The PDK used here is ASAP7 with modified .lib files: the timing, capacitance and power values were changed, while the .lef, .gds and wire RC files are unchanged. All results below are for the modified .lib, and differ from what the original PDK gives.

## src/rtl/ctrl_pkg.sv

```systemverilog
// Shared decode constants for the ID-stage control unit: opcodes, base control encodings, bubble.
package ctrl_pkg;

  localparam logic [5:0] OP_RTYPE = 6'b000000;
  localparam logic [5:0] OP_LW    = 6'b100011;
  localparam logic [5:0] OP_SW    = 6'b101011;
  localparam logic [5:0] OP_BEQ   = 6'b000100;
  localparam logic [5:0] OP_ADDI  = 6'b001000;
  localparam logic [5:0] OP_MUL   = 6'b011100;

  // Minimum-width encodings; the decoder zero-extends to the configured widths.
  typedef struct packed {
    logic [1:0] wb;
    logic [2:0] mem;
    logic [3:0] ex;
  } ctrl_t;

  localparam ctrl_t CTRL_RTYPE  = '{wb: 2'b10, mem: 3'b000, ex: 4'b0010};
  localparam ctrl_t CTRL_LW     = '{wb: 2'b01, mem: 3'b001, ex: 4'b0010};
  localparam ctrl_t CTRL_SW     = '{wb: 2'b00, mem: 3'b010, ex: 4'b0010};
  localparam ctrl_t CTRL_BEQ    = '{wb: 2'b00, mem: 3'b100, ex: 4'b0110};
  localparam ctrl_t CTRL_ADDI   = '{wb: 2'b10, mem: 3'b000, ex: 4'b0011};
  localparam ctrl_t CTRL_MUL    = '{wb: 2'b10, mem: 3'b000, ex: 4'b1000};
  localparam ctrl_t CTRL_BUBBLE = '{wb: 2'b00, mem: 3'b000, ex: 4'b0000};

  // Opcodes whose rt field is a source operand (ADDI and LW write rt instead).
  function automatic logic uses_rt(input logic [5:0] op);
    return (op == OP_RTYPE) || (op == OP_SW) || (op == OP_BEQ) || (op == OP_MUL);
  endfunction

endpackage

```

## src/rtl/ctrl_decode.sv

```systemverilog
// Opcode -> WB/MEM/EX control decode; purely combinational, no backpressure.
module ctrl_decode
  import ctrl_pkg::*;
#(
  parameter int OPW  = 6,
  parameter int WBW  = 2,
  parameter int MEMW = 3,
  parameter int EXW  = 4
) (
  input  logic [OPW-1:0]  opcode,
  output logic [WBW-1:0]  wb,
  output logic [MEMW-1:0] mem,
  output logic [EXW-1:0]  ex,
  output logic            illegal,
  output logic            is_lw,
  output logic            is_mul
);

  ctrl_t dec;

  always_comb begin
    dec     = CTRL_BUBBLE;
    illegal = 1'b0;
    is_lw   = 1'b0;
    is_mul  = 1'b0;
    case (6'(opcode))
      OP_RTYPE: dec = CTRL_RTYPE;
      OP_LW: begin
        dec   = CTRL_LW;
        is_lw = 1'b1;
      end
      OP_SW:   dec = CTRL_SW;
      OP_BEQ:  dec = CTRL_BEQ;
      OP_ADDI: dec = CTRL_ADDI;
      OP_MUL: begin
        dec    = CTRL_MUL;
        is_mul = 1'b1;
      end
      default: illegal = 1'b1;
    endcase
  end

  assign wb  = WBW'(dec.wb);
  assign mem = MEMW'(dec.mem);
  assign ex  = EXW'(dec.ex);

endmodule

```

## src/rtl/ctrl_pipe_unit.sv

```systemverilog
// ID/EX control slice: 1-cycle decode register with load-use and MUL-occupancy hazards.
// Stall is combinational and holds PC/IF-ID; a stalled or flushed slot issues a bubble.
module ctrl_pipe_unit
  import ctrl_pkg::*;
#(
  parameter int OPW      = 6,
  parameter int REGW     = 5,
  parameter int WBW      = 2,
  parameter int MEMW     = 3,
  parameter int EXW      = 4,
  parameter int MULT_LAT = 4
) (
  input  logic            clk,
  input  logic            rst,
  input  logic            in_valid,
  input  logic [OPW-1:0]  opcode,
  input  logic [REGW-1:0] rs,
  input  logic [REGW-1:0] rt,
  input  logic            flush,
  output logic            stall,
  output logic            out_valid,
  output logic [WBW-1:0]  wb_q,
  output logic [MEMW-1:0] mem_q,
  output logic [EXW-1:0]  ex_q,
  output logic            illegal_q
);

  localparam int CW = $clog2(MULT_LAT) + 1;

  localparam logic [0:0] ST_IDLE = 1'b0;
  localparam logic [0:0] ST_BUSY = 1'b1;

  logic [WBW-1:0]  dec_wb;
  logic [MEMW-1:0] dec_mem;
  logic [EXW-1:0]  dec_ex;
  logic            dec_illegal, dec_is_lw, dec_is_mul;

  logic [0:0]      state;
  logic [CW-1:0]   cnt, cnt_dec, cnt_nxt;
  logic            ld_pending;
  logic [REGW-1:0] ld_dest;
  logic            lu, busy, issue;

  ctrl_decode #(.OPW(OPW), .WBW(WBW), .MEMW(MEMW), .EXW(EXW)) u_decode (
    .opcode  (opcode),
    .wb      (dec_wb),
    .mem     (dec_mem),
    .ex      (dec_ex),
    .illegal (dec_illegal),
    .is_lw   (dec_is_lw),
    .is_mul  (dec_is_mul)
  );

  assign lu = in_valid && ld_pending && (ld_dest != '0) &&
              ((ld_dest == rs) || ((ld_dest == rt) && uses_rt(6'(opcode))));
  assign busy  = (state == ST_BUSY);
  assign stall = in_valid && (lu || busy) && !flush;
  assign issue = in_valid && !flush && !stall;

  // Saturating decrement: the counter idles at zero rather than wrapping.
  assign cnt_dec = (cnt != '0) ? cnt - CW'(1) : cnt;

  always_comb begin
    cnt_nxt = cnt_dec;
    if (flush)
      cnt_nxt = '0;
    else if (issue && dec_is_mul)
      cnt_nxt = CW'(MULT_LAT - 1);
  end

  always_ff @(posedge clk or posedge rst) begin
    if (rst) begin
      state      <= ST_IDLE;
      cnt        <= '0;
      ld_pending <= 1'b0;
      ld_dest    <= '0;
      out_valid  <= 1'b0;
      wb_q       <= '0;
      mem_q      <= '0;
      ex_q       <= '0;
      illegal_q  <= 1'b0;
    end else begin
      state      <= (cnt_nxt != '0) ? ST_BUSY : ST_IDLE;
      cnt        <= cnt_nxt;
      ld_pending <= issue && dec_is_lw;
      if (issue) begin
        ld_dest   <= rt;
        out_valid <= 1'b1;
        wb_q      <= dec_wb;
        mem_q     <= dec_mem;
        ex_q      <= dec_ex;
        illegal_q <= dec_illegal;
      end else begin
        out_valid <= 1'b0;
        wb_q      <= WBW'(CTRL_BUBBLE.wb);
        mem_q     <= MEMW'(CTRL_BUBBLE.mem);
        ex_q      <= EXW'(CTRL_BUBBLE.ex);
        illegal_q <= 1'b0;
      end
    end
  end

endmodule

```

## config.mk

```make
export PLATFORM = asap7
export DESIGN_NAME = ctrl_pipe_unit
export DESIGN_NICKNAME = d
export VERILOG_FILES = /design/src/rtl/ctrl_pkg.sv /design/src/rtl/ctrl_decode.sv /design/src/rtl/ctrl_pipe_unit.sv
export SDC_FILE = /design/constraint.sdc
export NUM_CORES = 1
export LEC_CHECK = 0
export BUFFER_PORTS_ARGS = -buffer_cell BUFx2_ASAP7_75t_R
export CORE_AREA = 1 1 6.9 7.1
export CORNER = WC
export DETAILED_ROUTE_END_ITERATION = 7
export DIE_AREA = 0 0 7.9 8.1
export PLACE_DENSITY = 0.79
export SETUP_SLACK_MARGIN = 2.0
export SLEW_MARGIN = 20
export SYNTH_ARGS = -nofsm -noshare
export SYNTH_HDL_FRONTEND = slang
export SYNTH_SLANG_ARGS = --single-unit
export WC_NLDM_LIB_FILES = /design/modified/asap7sc7p5t_AO_RVT_SS_nldm_211120.lib /design/modified/asap7sc7p5t_INVBUF_RVT_SS_nldm_220122.lib /design/modified/asap7sc7p5t_OA_RVT_SS_nldm_211120.lib /design/modified/asap7sc7p5t_SIMPLE_RVT_SS_nldm_211120.lib /design/modified/asap7sc7p5t_SEQ_RVT_SS_nldm_220123.lib
```

## constraint.sdc

```tcl
# times in ps, capacitances in fF
create_clock -name clk -period 375 [get_ports clk]
set_input_delay 37.5 -clock clk [delete_from_list [all_inputs] [get_ports clk]]
set_output_delay 37.5 -clock clk [all_outputs]
set_load 3 [all_outputs]
```

## asap7_excerpts/config.mk

```make
# From asap7/config.mk (excerpt)
# A value set with ?= is a default, which the design's own settings replace.
export DONT_USE_CELLS          = *x1p*_ASAP7* *xp*_ASAP7*
export DONT_USE_CELLS          += SDF* ICG*
export IO_PLACER_H             ?= M4
export IO_PLACER_V             ?= M5
export PLACE_DENSITY ?= 0.60
export MIN_ROUTING_LAYER       ?= M2
export MIN_CLK_ROUTING_LAYER   ?= M4
export MAX_ROUTING_LAYER       ?= M7
```

## asap7_excerpts/tech.lef

```lef
# From asap7/lef/asap7_tech_1x_201209.lef (excerpt)
LAYER M2
  TYPE ROUTING ;
  DIRECTION HORIZONTAL ;
  WIDTH 0.018 ;
  PITCH 0.045 0.036 ;
END M2
LAYER M3
  TYPE ROUTING ;
  DIRECTION VERTICAL ;
  PITCH 0.036 ;
  WIDTH 0.018 ;
END M3
LAYER M4
  TYPE ROUTING ;
  DIRECTION HORIZONTAL ;
  PITCH 0.048 ;
  WIDTH 0.024 ;
END M4
LAYER M5
  TYPE ROUTING ;
  DIRECTION VERTICAL ;
  PITCH 0.048 ;
  WIDTH 0.024 ;
END M5
LAYER M6
  TYPE ROUTING ;
  DIRECTION HORIZONTAL ;
  PITCH 0.064 ;
  WIDTH 0.032 ;
END M6
LAYER M7
  TYPE ROUTING ;
  DIRECTION VERTICAL ;
  PITCH 0.064 ;
  WIDTH 0.032 ;
  TYPE ROUTING ;
  DIRECTION VERTICAL ;
END M7
# From asap7/lef/asap7sc7p5t_28_R_1x_220121a.lef (excerpt)
SITE asap7sc7p5t
  CLASS CORE ;
  SIZE 0.054 BY 0.270 ;
END asap7sc7p5t
```

## asap7_excerpts/setRC.tcl

```tcl
# From asap7/setRC.tcl (excerpt)
# Resistance in kohm and capacitance in fF, per um of wire. Final timing uses extracted values instead.
set_layer_rc -layer M2 -resistance 4.62311E-02 -capacitance 1.84542E-01
set_layer_rc -layer M3 -resistance 3.63251E-02 -capacitance 1.53955E-01
set_layer_rc -layer M4 -resistance 2.03083E-02 -capacitance 1.89434E-01
set_layer_rc -layer M5 -resistance 1.93005E-02 -capacitance 1.71593E-01
set_layer_rc -layer M6 -resistance 1.18619E-02 -capacitance 1.76146E-01
set_layer_rc -layer M7 -resistance 1.25311E-02 -capacitance 1.47030E-01
set_wire_rc -signal -resistance 3.23151E-02 -capacitance 1.73323E-01
set_wire_rc -clock -resistance 5.13971E-02 -capacitance 1.44549E-01
```

## asap7_excerpts/modified/cells.lib

```liberty
/* modified .lib (not the original values) */
/* An excerpt, not the whole library; the values are the modified ones that the flow read. Cells:
   for some kinds of gate, the type with the most total area after synthesis of run 1. Some cells of
   the worst setup path after synthesis of run 1 are included. Delay tables are given for some arcs
   of that path, cut to the rows and columns near its slews and loads. Where several tables fit an
   arc's edges, the slowest sets its delay; tables that set no delay on this path are left out. The
   other tables are samples, cut to their first index points. Units and nominal conditions, the same
   in each file, are given once. Other cells, attributes and tables are omitted. */
/* /design/modified/asap7sc7p5t_AO_RVT_SS_nldm_211120.lib (modified) */
library (asap7sc7p5t_AO_RVT_SS_nldm_211120) {
  delay_model : table_lookup;
  capacitive_load_unit (1,ff);
  leakage_power_unit : "1pW";
  time_unit : "1ps";
  voltage_unit : "1V";
  nom_voltage : 0.63;
  lu_table_template (delay_template_7x7_x1) {
    variable_1 : input_net_transition;
    variable_2 : total_output_net_capacitance;
  }
  cell (AO21x1_ASAP7_75t_R) {
    area : 0.08748;
    leakage_power () {
      value : 1467.92;
    }
    pin (Y) {
      direction : output;
      function : "(A1 * A2) + (B)";
      timing () {
        related_pin : "A1";
        timing_sense : positive_unate;
        timing_type : combinational;
        cell_rise (delay_template_7x7_x1) {
          index_1 ("5, 10");
          index_2 ("0.72, 1.44, 2.88");
          values ( \
            "20.1149, 24.3952, 32.2813", \
            "21.1443, 25.4271, 33.312" \
          );
        }
      }
    }
    pin (A1) {
      direction : input;
      capacitance : 0.560812;
    }
    pin (A2) {
      direction : input;
      capacitance : 0.575795;
    }
    pin (B) {
      direction : input;
      capacitance : 0.576764;
    }
  }
}
/* /design/modified/asap7sc7p5t_INVBUF_RVT_SS_nldm_220122.lib (modified) */
library (asap7sc7p5t_INVBUF_RVT_SS_nldm_211120) {
  lu_table_template (delay_template_7x7_x1) {
    variable_1 : input_net_transition;
    variable_2 : total_output_net_capacitance;
  }
  power_lut_template (power_template_7x7_x1) {
    variable_1 : input_transition_time;
    variable_2 : total_output_net_capacitance;
  }
  cell (BUFx2_ASAP7_75t_R) {
    area : 0.0729;
    leakage_power () {
      value : 3092.88;
    }
    pin (Y) {
      direction : output;
      function : "A";
    }
    pin (A) {
      direction : input;
      capacitance : 0.612865;
    }
  }
  cell (BUFx6f_ASAP7_75t_R) {
    area : 0.1458;
    pin (Y) {
      direction : output;
      function : "A";
      timing () {
        related_pin : "A";
        timing_sense : positive_unate;
        timing_type : combinational;
        cell_rise (delay_template_7x7_x1) {
          index_1 ("40, 80, 160");
          index_2 ("2.88, 5.76");
          values ( \
            "32.0257, 35.6834", \
            "41.1239, 44.9722", \
            "53.9508, 58.1124" \
          );
        }
      }
    }
    pin (A) {
      direction : input;
      capacitance : 1.35428;
    }
  }
  cell (INVx1_ASAP7_75t_R) {
    area : 0.04374;
    leakage_power () {
      value : 1237.53;
    }
    pin (Y) {
      direction : output;
      function : "!A";
      timing () {
        related_pin : "A";
        timing_sense : negative_unate;
        timing_type : combinational;
        cell_rise (delay_template_7x7_x1) {
          index_1 ("5, 10");
          index_2 ("0.72, 1.44, 2.88");
          values ( \
            "13.1156, 19.3028, 31.5199", \
            "15.4513, 21.6811, 33.9123" \
          );
        }
      }
      internal_power () {
        related_pin : "A";
        rise_power (power_template_7x7_x1) {
          index_1 ("5, 10, 20");
          index_2 ("0.72, 1.44");
          values ( \
            "0.109301, 0.110989", \
            "0.106177, 0.108582", \
            "0.102597, 0.104259" \
          );
        }
      }
    }
    pin (A) {
      direction : input;
      capacitance : 0.781334;
    }
  }
}
/* /design/modified/asap7sc7p5t_OA_RVT_SS_nldm_211120.lib (modified) */
library (asap7sc7p5t_OA_RVT_SS_nldm_211120) {
  lu_table_template (delay_template_7x7_x1) {
    variable_1 : input_net_transition;
    variable_2 : total_output_net_capacitance;
  }
  power_lut_template (power_template_7x7_x1) {
    variable_1 : input_transition_time;
    variable_2 : total_output_net_capacitance;
  }
  cell (OA211x2_ASAP7_75t_R) {
    area : 0.11664;
    leakage_power () {
      value : 2446.74;
    }
    pin (Y) {
      direction : output;
      function : "(A1 * B * C) + (A2 * B * C)";
      internal_power () {
        related_pin : "C";
        when : "(!A1 * A2 * B)";
        rise_power (power_template_7x7_x1) {
          index_1 ("5, 10");
          index_2 ("1.44, 2.88, 5.76");
          values ( \
            "0.197559, 0.202737, 0.210098", \
            "0.196631, 0.201823, 0.209252" \
          );
        }
      }
    }
    pin (A1) {
      direction : input;
      capacitance : 0.411791;
    }
    pin (A2) {
      direction : input;
      capacitance : 0.438077;
    }
    pin (B) {
      direction : input;
      capacitance : 0.332097;
    }
    pin (C) {
      direction : input;
      capacitance : 0.341392;
    }
  }
  cell (OA21x2_ASAP7_75t_R) {
    area : 0.10206;
    pin (Y) {
      direction : output;
      function : "(A1 * B) + (A2 * B)";
      timing () {
        related_pin : "B";
        timing_sense : positive_unate;
        timing_type : combinational;
        when : "(A1 * !A2)";
        cell_rise (delay_template_7x7_x1) {
          index_1 ("20, 40");
          index_2 ("1.44, 2.88, 5.76");
          values ( \
            "34.5332, 40.2112, 50.1423", \
            "39.3837, 45.0583, 54.9878" \
          );
        }
      }
    }
    pin (A1) {
      direction : input;
      capacitance : 0.466835;
    }
    pin (A2) {
      direction : input;
      capacitance : 0.494061;
    }
    pin (B) {
      direction : input;
      capacitance : 0.483763;
    }
  }
}
/* /design/modified/asap7sc7p5t_SIMPLE_RVT_SS_nldm_211120.lib (modified) */
library (asap7sc7p5t_SIMPLE_RVT_SS_nldm_211120) {
  lu_table_template (delay_template_7x7_x1) {
    variable_1 : input_net_transition;
    variable_2 : total_output_net_capacitance;
  }
  cell (AND3x1_ASAP7_75t_R) {
    area : 0.08748;
    leakage_power () {
      value : 2502.95;
    }
    pin (Y) {
      direction : output;
      function : "(A * B * C)";
    }
    pin (A) {
      direction : input;
      capacitance : 0.647428;
    }
    pin (B) {
      direction : input;
      capacitance : 0.603137;
    }
    pin (C) {
      direction : input;
      capacitance : 0.602205;
    }
  }
  cell (AND5x1_ASAP7_75t_R) {
    area : 0.11664;
    pin (Y) {
      direction : output;
      function : "(A * B * C * D * E)";
      timing () {
        related_pin : "A";
        timing_sense : positive_unate;
        timing_type : combinational;
        cell_rise (delay_template_7x7_x1) {
          index_1 ("80, 160, 320");
          index_2 ("5.76, 11.52, 23.04");
          values ( \
            "97.8994, 133.814, 204.072", \
            "111.519, 148.31, 218.798", \
            "131.957, 168.384, 239.5" \
          );
        }
      }
    }
    pin (A) {
      direction : input;
      capacitance : 0.567608;
    }
    pin (B) {
      direction : input;
      capacitance : 0.511041;
    }
    pin (C) {
      direction : input;
      capacitance : 0.509479;
    }
    pin (D) {
      direction : input;
      capacitance : 0.509139;
    }
    pin (E) {
      direction : input;
      capacitance : 0.554003;
    }
  }
  cell (NAND2x1_ASAP7_75t_R) {
    area : 0.08748;
    leakage_power () {
      value : 1315.67;
    }
    pin (Y) {
      direction : output;
      function : "(!A) + (!B)";
      timing () {
        related_pin : "A";
        timing_sense : negative_unate;
        timing_type : combinational;
        cell_rise (delay_template_7x7_x1) {
          index_1 ("5, 10");
          index_2 ("0.72, 1.44, 2.88");
          values ( \
            "12.2279, 16.1052, 23.6965", \
            "13.5711, 17.4817, 25.1044" \
          );
        }
      }
    }
    pin (A) {
      direction : input;
      capacitance : 1.14687;
    }
    pin (B) {
      direction : input;
      capacitance : 1.14631;
    }
  }
  cell (NOR2x1_ASAP7_75t_R) {
    area : 0.08748;
    leakage_power () {
      value : 1257.85;
    }
    pin (Y) {
      direction : output;
      function : "(!A * !B)";
      timing () {
        related_pin : "B";
        timing_sense : negative_unate;
        timing_type : combinational;
        cell_fall (delay_template_7x7_x1) {
          index_1 ("20, 40");
          index_2 ("0.72, 1.44, 2.88");
          values ( \
            "20.0971, 25.0653, 34.3308", \
            "26.777, 33.5422, 44.1086" \
          );
        }
      }
    }
    pin (A) {
      direction : input;
      capacitance : 0.949607;
    }
    pin (B) {
      direction : input;
      capacitance : 0.965211;
    }
  }
  cell (OR2x2_ASAP7_75t_R) {
    area : 0.08748;
    leakage_power () {
      value : 2081.09;
    }
    pin (Y) {
      direction : output;
      function : "(A) + (B)";
    }
    pin (A) {
      direction : input;
      capacitance : 0.491955;
    }
    pin (B) {
      direction : input;
      capacitance : 0.506294;
    }
  }
  cell (OR4x1_ASAP7_75t_R) {
    area : 0.10206;
    pin (Y) {
      direction : output;
      function : "(A) + (B) + (C) + (D)";
      timing () {
        related_pin : "D";
        timing_sense : positive_unate;
        timing_type : combinational;
        cell_fall (delay_template_7x7_x1) {
          index_1 ("20, 40");
          index_2 ("1.44, 2.88");
          values ( \
            "50.8376, 58.6109", \
            "53.2972, 61.0643" \
          );
        }
      }
    }
    pin (A) {
      direction : input;
      capacitance : 0.576148;
    }
    pin (B) {
      direction : input;
      capacitance : 0.530275;
    }
    pin (C) {
      direction : input;
      capacitance : 0.526087;
    }
    pin (D) {
      direction : input;
      capacitance : 0.545944;
    }
  }
  cell (TIEHIx1_ASAP7_75t_R) {
    area : 0.04374;
    leakage_power () {
      value : 1.19623;
    }
    pin (H) {
      direction : output;
      function : "1";
    }
  }
  cell (XNOR2x2_ASAP7_75t_R) {
    area : 0.16038;
    leakage_power () {
      value : 4329.55;
    }
    pin (Y) {
      direction : output;
      function : "(A * B) + (!A * !B)";
      timing () {
        related_pin : "A";
        timing_sense : positive_unate;
        timing_type : combinational;
        when : "B";
        cell_rise (delay_template_7x7_x1) {
          index_1 ("5, 10");
          index_2 ("1.44, 2.88, 5.76");
          values ( \
            "25.4585, 30.1568, 38.2748", \
            "26.515, 31.215, 39.3338" \
          );
        }
      }
    }
    pin (A) {
      direction : input;
      capacitance : 1.12774;
    }
    pin (B) {
      direction : input;
      capacitance : 1.07349;
    }
  }
}
/* /design/modified/asap7sc7p5t_SEQ_RVT_SS_nldm_220123.lib (modified) */
library (asap7sc7p5t_SEQ_RVT_SS_nldm_220123) {
  lu_table_template (delay_template_7x7) {
    variable_1 : input_net_transition;
    variable_2 : total_output_net_capacitance;
  }
  power_lut_template (passive_power_template_7x1) {
    variable_1 : input_transition_time;
  }
  cell (DFFASRHQNx1_ASAP7_75t_R) {
    area : 0.37908;
    leakage_power () {
      value : 6286.89;
    }
    pin (QN) {
      direction : output;
      function : "IQN";
      timing () {
        related_pin : "CLK";
        timing_sense : non_unate;
        timing_type : rising_edge;
        cell_rise (delay_template_7x7) {
          index_1 ("5, 10");
          index_2 ("2.88, 5.76");
          values ( \
            "113.519, 139.627", \
            "115.686, 141.793" \
          );
        }
      }
    }
    pin (CLK) {
      direction : input;
      capacitance : 0.525118;
      internal_power () {
        when : "(!D * !RESETN * !SETN * !QN)";
        rise_power (passive_power_template_7x1) {
          index_1 ("5, 10, 20");
          values ( \
            "0.191041, 0.189626, 0.187385" \
          );
        }
      }
    }
    pin (D) {
      direction : input;
      capacitance : 0.638651;
    }
    pin (RESETN) {
      direction : input;
      capacitance : 0.85187;
    }
    pin (SETN) {
      direction : input;
      capacitance : 1.24196;
    }
    ff (IQN,IQNN) {
      clear : "!SETN";
      clocked_on : "CLK";
      next_state : "!D";
      preset : "!RESETN";
    }
  }
}
```

(results with the modified .lib)
Cells and area after synthesis of run 1, for the excerpt's cell types
cells by type
  cell                           number  total area (um^2)
  DFFASRHQNx1                    18      6.823
  INVx1                          23      1.006
  OA211x2                        7       0.816
  XNOR2x2                        5       0.802
  AO21x1                         7       0.612
  AND3x1                         5       0.437
  OA21x2                         4       0.408
  BUFx2                          5       0.364
  AND5x1                         3       0.350
  NOR2x1                         4       0.350
  BUFx6f                         2       0.292
  NAND2x1                        2       0.175
  OR2x2                          2       0.175
  OR4x1                          1       0.102
  TIEHIx1                        1       0.044
  types not in the excerpt (14)  21      2.726
  all cells                      110     15.484

Slew, load and delay along the worst setup path after synthesis of run 1
No wires, ideal clock.

start of the path
  path kind = register -> register
  launch clock arrival = 0.0 ps

arcs
  cell         timing arc  edges       input transition (ps)  fanout  output load (fF)  arc delay (ps)
  DFFASRHQNx1  CLK->QN     rise->rise  0.0                    4       4.24              123.7
  AND5x1       A->Y        rise->rise  94.1                   1       0.97              70.3
  NOR2x1       B->Y        rise->fall  28.9                   2       1.02              25.5
  OR4x1        D->Y        fall->fall  35.9                   6       2.74              59.8
  OAI21x1      B->Y        fall->rise  33.0                   9       5.99              35.2
  BUFx6f       A->Y        rise->rise  93.6                   10      5.67              47.1
  OA21x2       B->Y        rise->rise  22.1                   1       0.64              31.9

end of the path
  data arrival time = 393.4 ps
  data required time = 334.5 ps
  setup slack = -59.0 ps

(results with the modified .lib)
==> results.md, run 1 <==
| Step | Item | Reported |
| --- | --- | --- |
| synth | Number of library cell types mapped by synthesis | 29 |
| place | Final weighted congestion of routability-driven global placement | 0.485 |
| setup path | Critical Path End Type | output pin |
| synth | Top area cells in the synthesized netlist | DFFASRHQNx1 (44%), INVx1 (6.5%), OA211x2 (5.3%) |
| layout | Final core occ | 63.8% |
| timing | Number of pins with negative max-slew slack in the final report | 0 |
| hold path | Classification of the worst-slack hold path | input pin to flop |
| die | Floorplan core area | 34.6 sq um |
| clock tree | Insertion delay to the later sink of the worst-skew pair | 68 ps |
| synth | Seq cells post-synth | 18 |
| layout | Share of final-layout standard cells stronger than drive strength 1 | 51.1% |
| timing | Final-report hold violation count | 0 |
| synth | Most used standard cell by instance count after synthesis | INVx1 |
| synth | Predominant post-synthesis flop cell | DFFASRHQNx1 |
| global route | Global-route wire length before repair | 528 microns |
| detailed routing | Number of DRC violations after detailed-routing iteration 0 | 12 |
| power and ir drop | Comb pwr share | 38.4% |
| setup path | Required time of the critical path | 338 ps |
| detailed routing | Final WL | 321 microns |
| detailed routing | Wire length per cell after detailed routing | 1.40 microns |
| synth | Yosys top cell by area | DFFASRHQNx1 |
| timing | Actual transition at the worst max-transition pin | 141 ps |
| global route | Leftover overflow at the end of global routing | 0 |
| detailed routing | Residual DRC | 0 |
| layout | Finished layout cell area | 22.1 sq um |
| detailed routing | Routed via count | 1249 |
| clock tree | Clock buffer count from CTS | 3 |
| layout | Number of antenna cells inserted | 0 |
| power and ir drop | Net Switching | 0.0337 mW |
| place | Sum of net half-perimeters after detailed placement | 246 microns |
| timing | Max Clock Skew | 6.05 ps |
| timing | Unrepaired setup endpoints after global routing | true |
| power and ir drop | Sequential Power Share | 29.0% |
| power and ir drop | Cell-internal power | 0.0726 mW |
| clock tree | Worst-case clock buffer depth | 2 |
| power and ir drop | Pwr/cell area | 4820 nW/um^2 |
| hold path | Worst Hold Depth | 3 |
| layout | Area overhead of the layout relative to synthesis | 42.8% |
| synth | Area share of the leading cell type in the synthesized netlist | 44.1% |
| power and ir drop | Switching part of the total | 31.6% |
| timing | Max_slew headroom | 55.9% |
| global route | Via count of the first global-routing pass | 1282 |
| setup path | Logic depth of the worst register-to-register path | 8 |
| detailed routing | DR pass1 iterations | 2 |
| setup path | CP Data Arrival Time | 458 ps |
| setup path | CP max FO | 3 |
| clock tree | Clock root buffer | BUFx2 |
| global route | M2 demand-to-capacity share in global routing | 12.1% |
| die | Effective utilization at floorplan | 44.7% |
| setup path | WS Path Type | flop to output pin |
| power and ir drop | Static leakage | 338 nW |
| synth | Synth top cells by count | INVx1 (23), DFFASRHQNx1 (18), AO21x1 (7), OA211x2 (7) |
| global route | M3 usage in global routing | 14.0% |
| die | Num ports | 32 |
| synth | Async SR Flop Fraction | 100% |
| timing | Fmax achieved | 2020 MHz |
| run status | Run status | finished, violations left |
| timing | Clock period minus worst slack | 495 ps |
| power and ir drop | Worst-case vdd ir drop | 3.38 mV |
| die | Overall die height | 8.10 microns |
| clock tree | CTS HTree Levels | 1 |
| place | Buffers on Ports | 31 |
| synth | Cells after Synth | 110 |
| power and ir drop | Share of total power in the clock network | 32.6% |
| global route | Global route hottest layer | M3 |
| die | Die span in x | 7.90 microns |
| clock tree | Post-CTS clock slew at the launch and capture registers of the worst setup and hold paths | 52 ps |
| run | MaxCap Viol Count | 0 |
| run status | Violations in the final reports | setup timing |
| clock tree | Clock tree from TritonCTS | done |
| clock tree | Num Clock Sinks | 18 |
| global route | M4 track demand over resource | 2.15% |
| place | Placed Instance Area | 20.2 sq um |
| detailed routing | Antenna Nets Post-Route | 0 |
| timing | Summed negative setup slack over all endpoints | -1442 ps |
| synth | Yosys warnings | 1 |
| timing | Final setup margin | -120 ps |
| synth | Average size of a mapped cell | 0.141 sq um |
| setup path | Sort of element at the start of the critical path | flop |
| die | Count of standard-cell rows | 22 |
| power and ir drop | Sum of internal, switching and leakage power | 0.107 mW |
| synth | Post-synthesis instance area | 15.5 sq um |
| layout | # nets final | 207 |
| synth | Portion of the post-synthesis area used by sequential elements | 44.1% |
| global route | Maximum number of pins on one net before global-route repair | 19 |
| global route | Total Routing Usage GR | 6.38% |
| detailed routing | Drt via density | 5.43 |
| timing | Final critical-path share of the clock period | 132% |
| timing | Final setup violation count | 19 |
| die | Die area | 64.0 sq um |
==> layout make-up <==
type / instances / area (sq um)
inverters: 23 / 1.01
repair buffers: 62 / 4.69
clock buffers: 4 / 0.394
fillers: 160 / 12.5
flip-flops and latches: 18 / 6.82
multi-input cells: 61 / 7.13
tie cells: 18 / 0.787
well taps: 44 / 1.28
==> per-layer routing <==
metal	wire length [microns]	vias to the layer above
M7	0	-
M6	0	0
M5	24	0
M4	36	24
M3	160	78
M2	100	657
M1	-	490
==> path summary, 6_finish.rpt <==
path                                              from                      to  slack, ps
worst min-delay path                             rt[3]  ld_dest[3]$_DFFE_PP0P_         10
worst max-delay path            ld_dest[2]$_DFFE_PP0P_                   stall       -120
max in group asynchronous                          rst  ld_dest[1]$_DFFE_PP0P_        318
min in group asynchronous                          rst       ex_q[0]$_DFF_PP0_         11
worst min register to register        cnt[0]$_DFF_PP0_        cnt[2]$_DFF_PP0_        117
worst max register to register  ld_dest[2]$_DFFE_PP0P_      mem_q[0]$_DFF_PP0_        -91
==> cells in the final DEF, fill, tap and decap left out <==
cell	synthesis	layout
AOI221x1	1	1
AND5x2	0	1
OA211x2	7	7
TIEHIx1	1	18
OA21x2	4	4
AND3x1	5	5
INVx1	23	23
OR4x1	1	1
BUFx3	0	7
BUFx2	5	57
OR3x1	1	1
NOR2x1	4	4
AND5x1	3	2
OR2x2	2	2
NAND3x1	1	1
OAI21x1	1	1
BUFx8	0	1
XNOR2x2	5	5
AND2x2	4	4
AO32x1	1	1
BUFx6f	2	1
NAND2x1	2	2
AOI21x1	2	2
DFFASRHQNx1	18	18
AND4x2	1	1
AND4x1	1	1
AO22x2	1	1
XOR2x1	2	2
OR5x1	1	1
NAND2x2	1	1
XOR2x2	3	3
AO21x1	7	7
==> logic make-up after synthesis <==
logic type / share of synthesized area (%)
DFF: 44.1
buffers and inverters: 10.7
AOI/OAI and AO/OA: 17.1
other: 0.282
and+or+nand+nor: 17.2
xor gates and xnor gates: 10.5
==> what timing repair did <==
item                                   in CTS  in global routing
setup buffers                               7                  3
resized for setup                           6                  1
hold buffers                                6                  0
endpoints found under the hold margin       6                  0
setup endpoints to repair                  19                 19
pin swaps                                   5                  6
==> metrics by stage <==
step	setup WS [ps]	hold WS, ps	instances
after floorplan	-55.8	39.5	127
final	-120	10.3	230
after CTS	-120	7.72	227
after global routing	-134	4.18	230
after detailed placement	-78.2	69.1	210
after global placement	-71.8	69.0	210
==> worst max-delay path, stage by stage, from the launching register on <==
cell	delay [ps]
DFFASRHQNx1	128
BUFx3	46
XNOR2x2	33
OR5x1	62
INVx1	21
OA21x2	32
OA211x2	40
BUFx6f	27
==> power groups by stage <==
stage / registers [mW] / logic, mW / clock network (mW)
final: 0.0310 / 0.0409 / 0.0348
after global routing: 0.0311 / 0.0425 / 0.0369
after CTS: 0.0310 / 0.0383 / 0.0353
after detailed placement: 0.0326 / 0.0332 / 0
after global placement: 0.0325 / 0.0328 / 0
after floorplan: 0.0327 / 0.0226 / 0
==> state kept, by name, indices dropped and copies added, names as in the netlist <==
name and flops:
cnt 3, out_valid 1, ld_dest 5, mem_q 2
wb_q 1, busy 1, ex_q 4, illegal_q 1
Note: power is estimated with default switching activity, not from simulation.
==> inputs of run 2 (changes only) <==
--- a/config.mk
+++ b/config.mk
@@ -6,11 +6,11 @@
 export NUM_CORES = 1
 export LEC_CHECK = 0
 export BUFFER_PORTS_ARGS = -buffer_cell BUFx2_ASAP7_75t_R
-export CORE_AREA = 1 1 6.9 7.1
+export CORE_AREA = 1 1 6.4 6.6
 export CORNER = WC
 export DETAILED_ROUTE_END_ITERATION = 7
-export DIE_AREA = 0 0 7.9 8.1
-export PLACE_DENSITY = 0.79
+export DIE_AREA = 0 0 7.4 7.6
+export PLACE_DENSITY = 0.87
 export SETUP_SLACK_MARGIN = 2.0
 export SLEW_MARGIN = 20
 export SYNTH_ARGS = -nofsm -noshare
==> constraint.sdc (replaced) <==
# times in ps, capacitances in fF
create_clock -name clk -period 580 [get_ports clk]
set_input_delay 58 -clock clk [delete_from_list [all_inputs] [get_ports clk]]
set_output_delay 58 -clock clk [all_outputs]
set_load 3 [all_outputs]
(results with the modified .lib)
==> run 2 against run 1 <==
The run now ends clean. Clock power fell by 36%. Wire length fell by 16%. Via count fell by 12%. Sequential share of layout area rose by 4.2 points. Sequential power fell by 33%. Register-to-register slack improved by 200 ps. Final area fell by 12%. Setup slack improved by 160 ps. Clock-buffer cell count did not move. Largest cell class unchanged.
==> results.md, run 2 (synthesis results as in run 1) <==
| Step | Item | Reported |
| --- | --- | --- |
| hold path | Classification of the worst-slack hold path | input pin to flop |
| layout | # nets final | 177 |
| timing | Max Clock Skew | 6.62 ps |
| detailed routing | DR pass1 iterations | 4 |
| timing | Final setup violation count | 0 |
| hold path | Worst Hold Depth | 2 |
| setup path | Critical Path End Type | output pin |
| hold path | End of the worst hold path | ld_dest[0]$_DFFE_PP0P_ |
| timing | Final-report hold violation count | 0 |
| timing | Unrepaired setup endpoints after global routing | false |
| global route | Global-route wire length before repair | 462 microns |
| clock tree | CTS HTree Levels | 1 |
| setup path | Reg2reg end | ex_q[2]$_DFF_PP0_ |
| timing | Final critical-path share of the clock period | 93.0% |
| setup path | Cells traversed along the worst timing path | XOR2x2 > AND5x1 > OA21x2 > OA21x2 > OA211x2 > BUFx2 |
| clock tree | Clock buffer count from CTS | 3 |
| global route | Maximum number of pins on one net before global-route repair | 19 |
| die | Overall die height | 7.60 microns |
| global route | Via count of the first global-routing pass | 1098 |
| clock tree | Insertion delay to the later sink of the worst-skew pair | 68 ps |
| global route | Leftover overflow at the end of global routing | 0 |
| detailed routing | Antenna Nets Post-Route | 0 |
| setup path | Kind of cell adding the most delay to the critical path | flip-flops |
| detailed routing | Final WL | 269 microns |
| clock tree | Clock tree from TritonCTS | done |
| power and ir drop | Worst-case vdd ir drop | 1.79 mV |
| layout | Register bank with the most flops | ld_dest |
| setup path | Library cell contributing the largest single delay on the critical path | DFFASRHQNx1 |
| layout | Share of final-layout standard cells stronger than drive strength 1 | 41.0% |
| clock tree | Num Clock Sinks | 18 |
| setup path | Required time of the critical path | 522 ps |
| setup path | Sort of element at the start of the critical path | flop |
| timing | Summed negative setup slack over all endpoints | 0 ps |
| layout | Most frequent cells in the layout | BUFx2 (35), INVx1 (23), DFFASRHQNx1 (18), TIEHIx1 (18) |
| layout | Number of filler instances in the final layout | 158 |
| run status | Run status | complete, no violations |
| die | Num ports | 32 |
| detailed routing | Routed via count | 1095 |
| detailed routing | M4 routed WL | 26 microns |
| setup path | Critical Path Start | ld_dest[3]$_DFFE_PP0P_ |
| setup path | Minimum setup slack among reg-to-reg paths | 109 ps |
| layout | Largest registers in the final layout | ld_dest x5, ex_q x4, cnt x3 |
| setup path | WS Path Type | flop to output pin |
| place | Buffers on Ports | 31 |
| setup path | CP Data Arrival Time | 482 ps |
| power and ir drop | Sum of internal, switching and leakage power | 0.0616 mW |
| clock tree | Hold Buf Count CTS | 0 |
| power and ir drop | Static leakage | 271 nW |
| place | Sum of net half-perimeters after detailed placement | 231 microns |
| setup path | Start of the worst register-to-register path | ld_dest[4]$_DFFE_PP0P_ |
| power and ir drop | Pwr/cell area | 3160 nW/um^2 |
| die | Effective utilization at floorplan | 53.6% |
| detailed routing | Wire length per cell after detailed routing | 1.37 microns |
| die | Die area | 56.2 sq um |
| clock tree | Post-CTS Repair Setup Buffers | 0 |
| layout | Max reg flops | 5 |
| setup path | Most frequent cell on the critical path | OA21x2 |
| place | Placement Setup Slack | 120 ps |
| global route | Total Routing Usage GR | 6.39% |
| hold path | Min-Delay Startpoint | rt[0] |
| die | Die span in x | 7.40 microns |
| clock tree | Post-CTS clock slew at the launch and capture registers of the worst setup and hold paths | 51 ps |
| clock tree | Clock root buffer | BUFx2 |
| detailed routing | M2 wire length | 86 microns |
| timing | Final setup margin | 40.4 ps |
| clock tree | Worst-case clock buffer depth | 2 |
| timing | Actual transition at the worst max-transition pin | 187 ps |
| detailed routing | M3 Routed Length | 140 microns |
| timing | Worst slack on hold paths | 6.27 ps |
| layout | Area overhead of the layout relative to synthesis | 25.7% |
| timing | Clock period minus worst slack | 540 ps |
| clock tree | Post-cts repair resize count | 0 |
| timing | Number of pins with negative max-slew slack in the final report | 0 |
| setup path | CP max FO | 7 |
| detailed routing | Residual DRC | 0 |
| setup path | Maximum single-stage delay on the critical path | 150 ps |
| detailed routing | Number of DRC violations after detailed-routing iteration 0 | 51 |
| run | MaxCap Viol Count | 0 |
| setup path | Crit path buf inv count | 1 |
| die | Floorplan core area | 28.9 sq um |
| setup path | Logic depth of the worst register-to-register path | 5 |
| layout | Most frequent standard cell in the layout excluding fill and tap cells | BUFx2 |
| die | Count of standard-cell rows | 20 |
| timing | Max_slew headroom | 41.5% |
| place | Final weighted congestion of routability-driven global placement | 0.528 |
| layout | Number of antenna cells inserted | 0 |
| detailed routing | Drt via density | 5.59 |
| timing | Fmax achieved | 1850 MHz |
run 2: changes by cell type in the layout (fill, tap and decap cells not counted):
cell / change
AND5x1: +1
AND5x2: -1
BUFx2: -22
BUFx3: -7
BUFx6f: -1
run 2: how the worst max path moves through the flow:
stage                          endpoint  depth (start not counted)
floorplan                         stall                          6
global placement    illegal_q$_DFF_PP0_                          5
detailed placement    ex_q[2]$_DFF_PP0_                          5
CTS                               stall                          6
global route                      stall                          6
finish                            stall                          6
run 2: per-stage QoR:
stage	area [sq um]	utilization, %	cells
2_1_floorplan	16.2	-	127
3_3_place_gp	19.1	66.1	192
3_5_place_dp	19.1	66.1	192
4_1_cts	19.5	67.4	196
5_1_grt	19.5	67.4	196
6_report	19.5	67.4	196
run 2: layout make-up:
| class | count | area, sq um | share of cell area [%] |
|---|---|---|---|
| clock buffers | 4 | 0.394 | 2.02 |
| inverters | 23 | 1.01 | 5.17 |
| multi-input cells | 61 | 6.95 | 35.7 |
| flip-flops and latches | 18 | 6.82 | 35.1 |
| well taps | 40 | 1.17 | 5.99 |
| tie cells | 18 | 0.787 | 4.04 |
| repair buffers | 32 | 2.33 | 12.0 |
run 2: routing by layer:
metal	up-vias	share of wire, %	track usage (%)
M4	17	9.7	2.10
M6	0	0	0
M7	-	0	0
M1	430	-	-
M2	589	32	12.8
M3	59	52	13.2
M5	0	5.6	3.29
run 2: where the power goes:
group	switching (mW)	internal, mW
Clock	0.00981	0.0125
Sequential	0.00236	0.0185
Combinational	0.00775	0.0104
Total	0.0199	0.0414
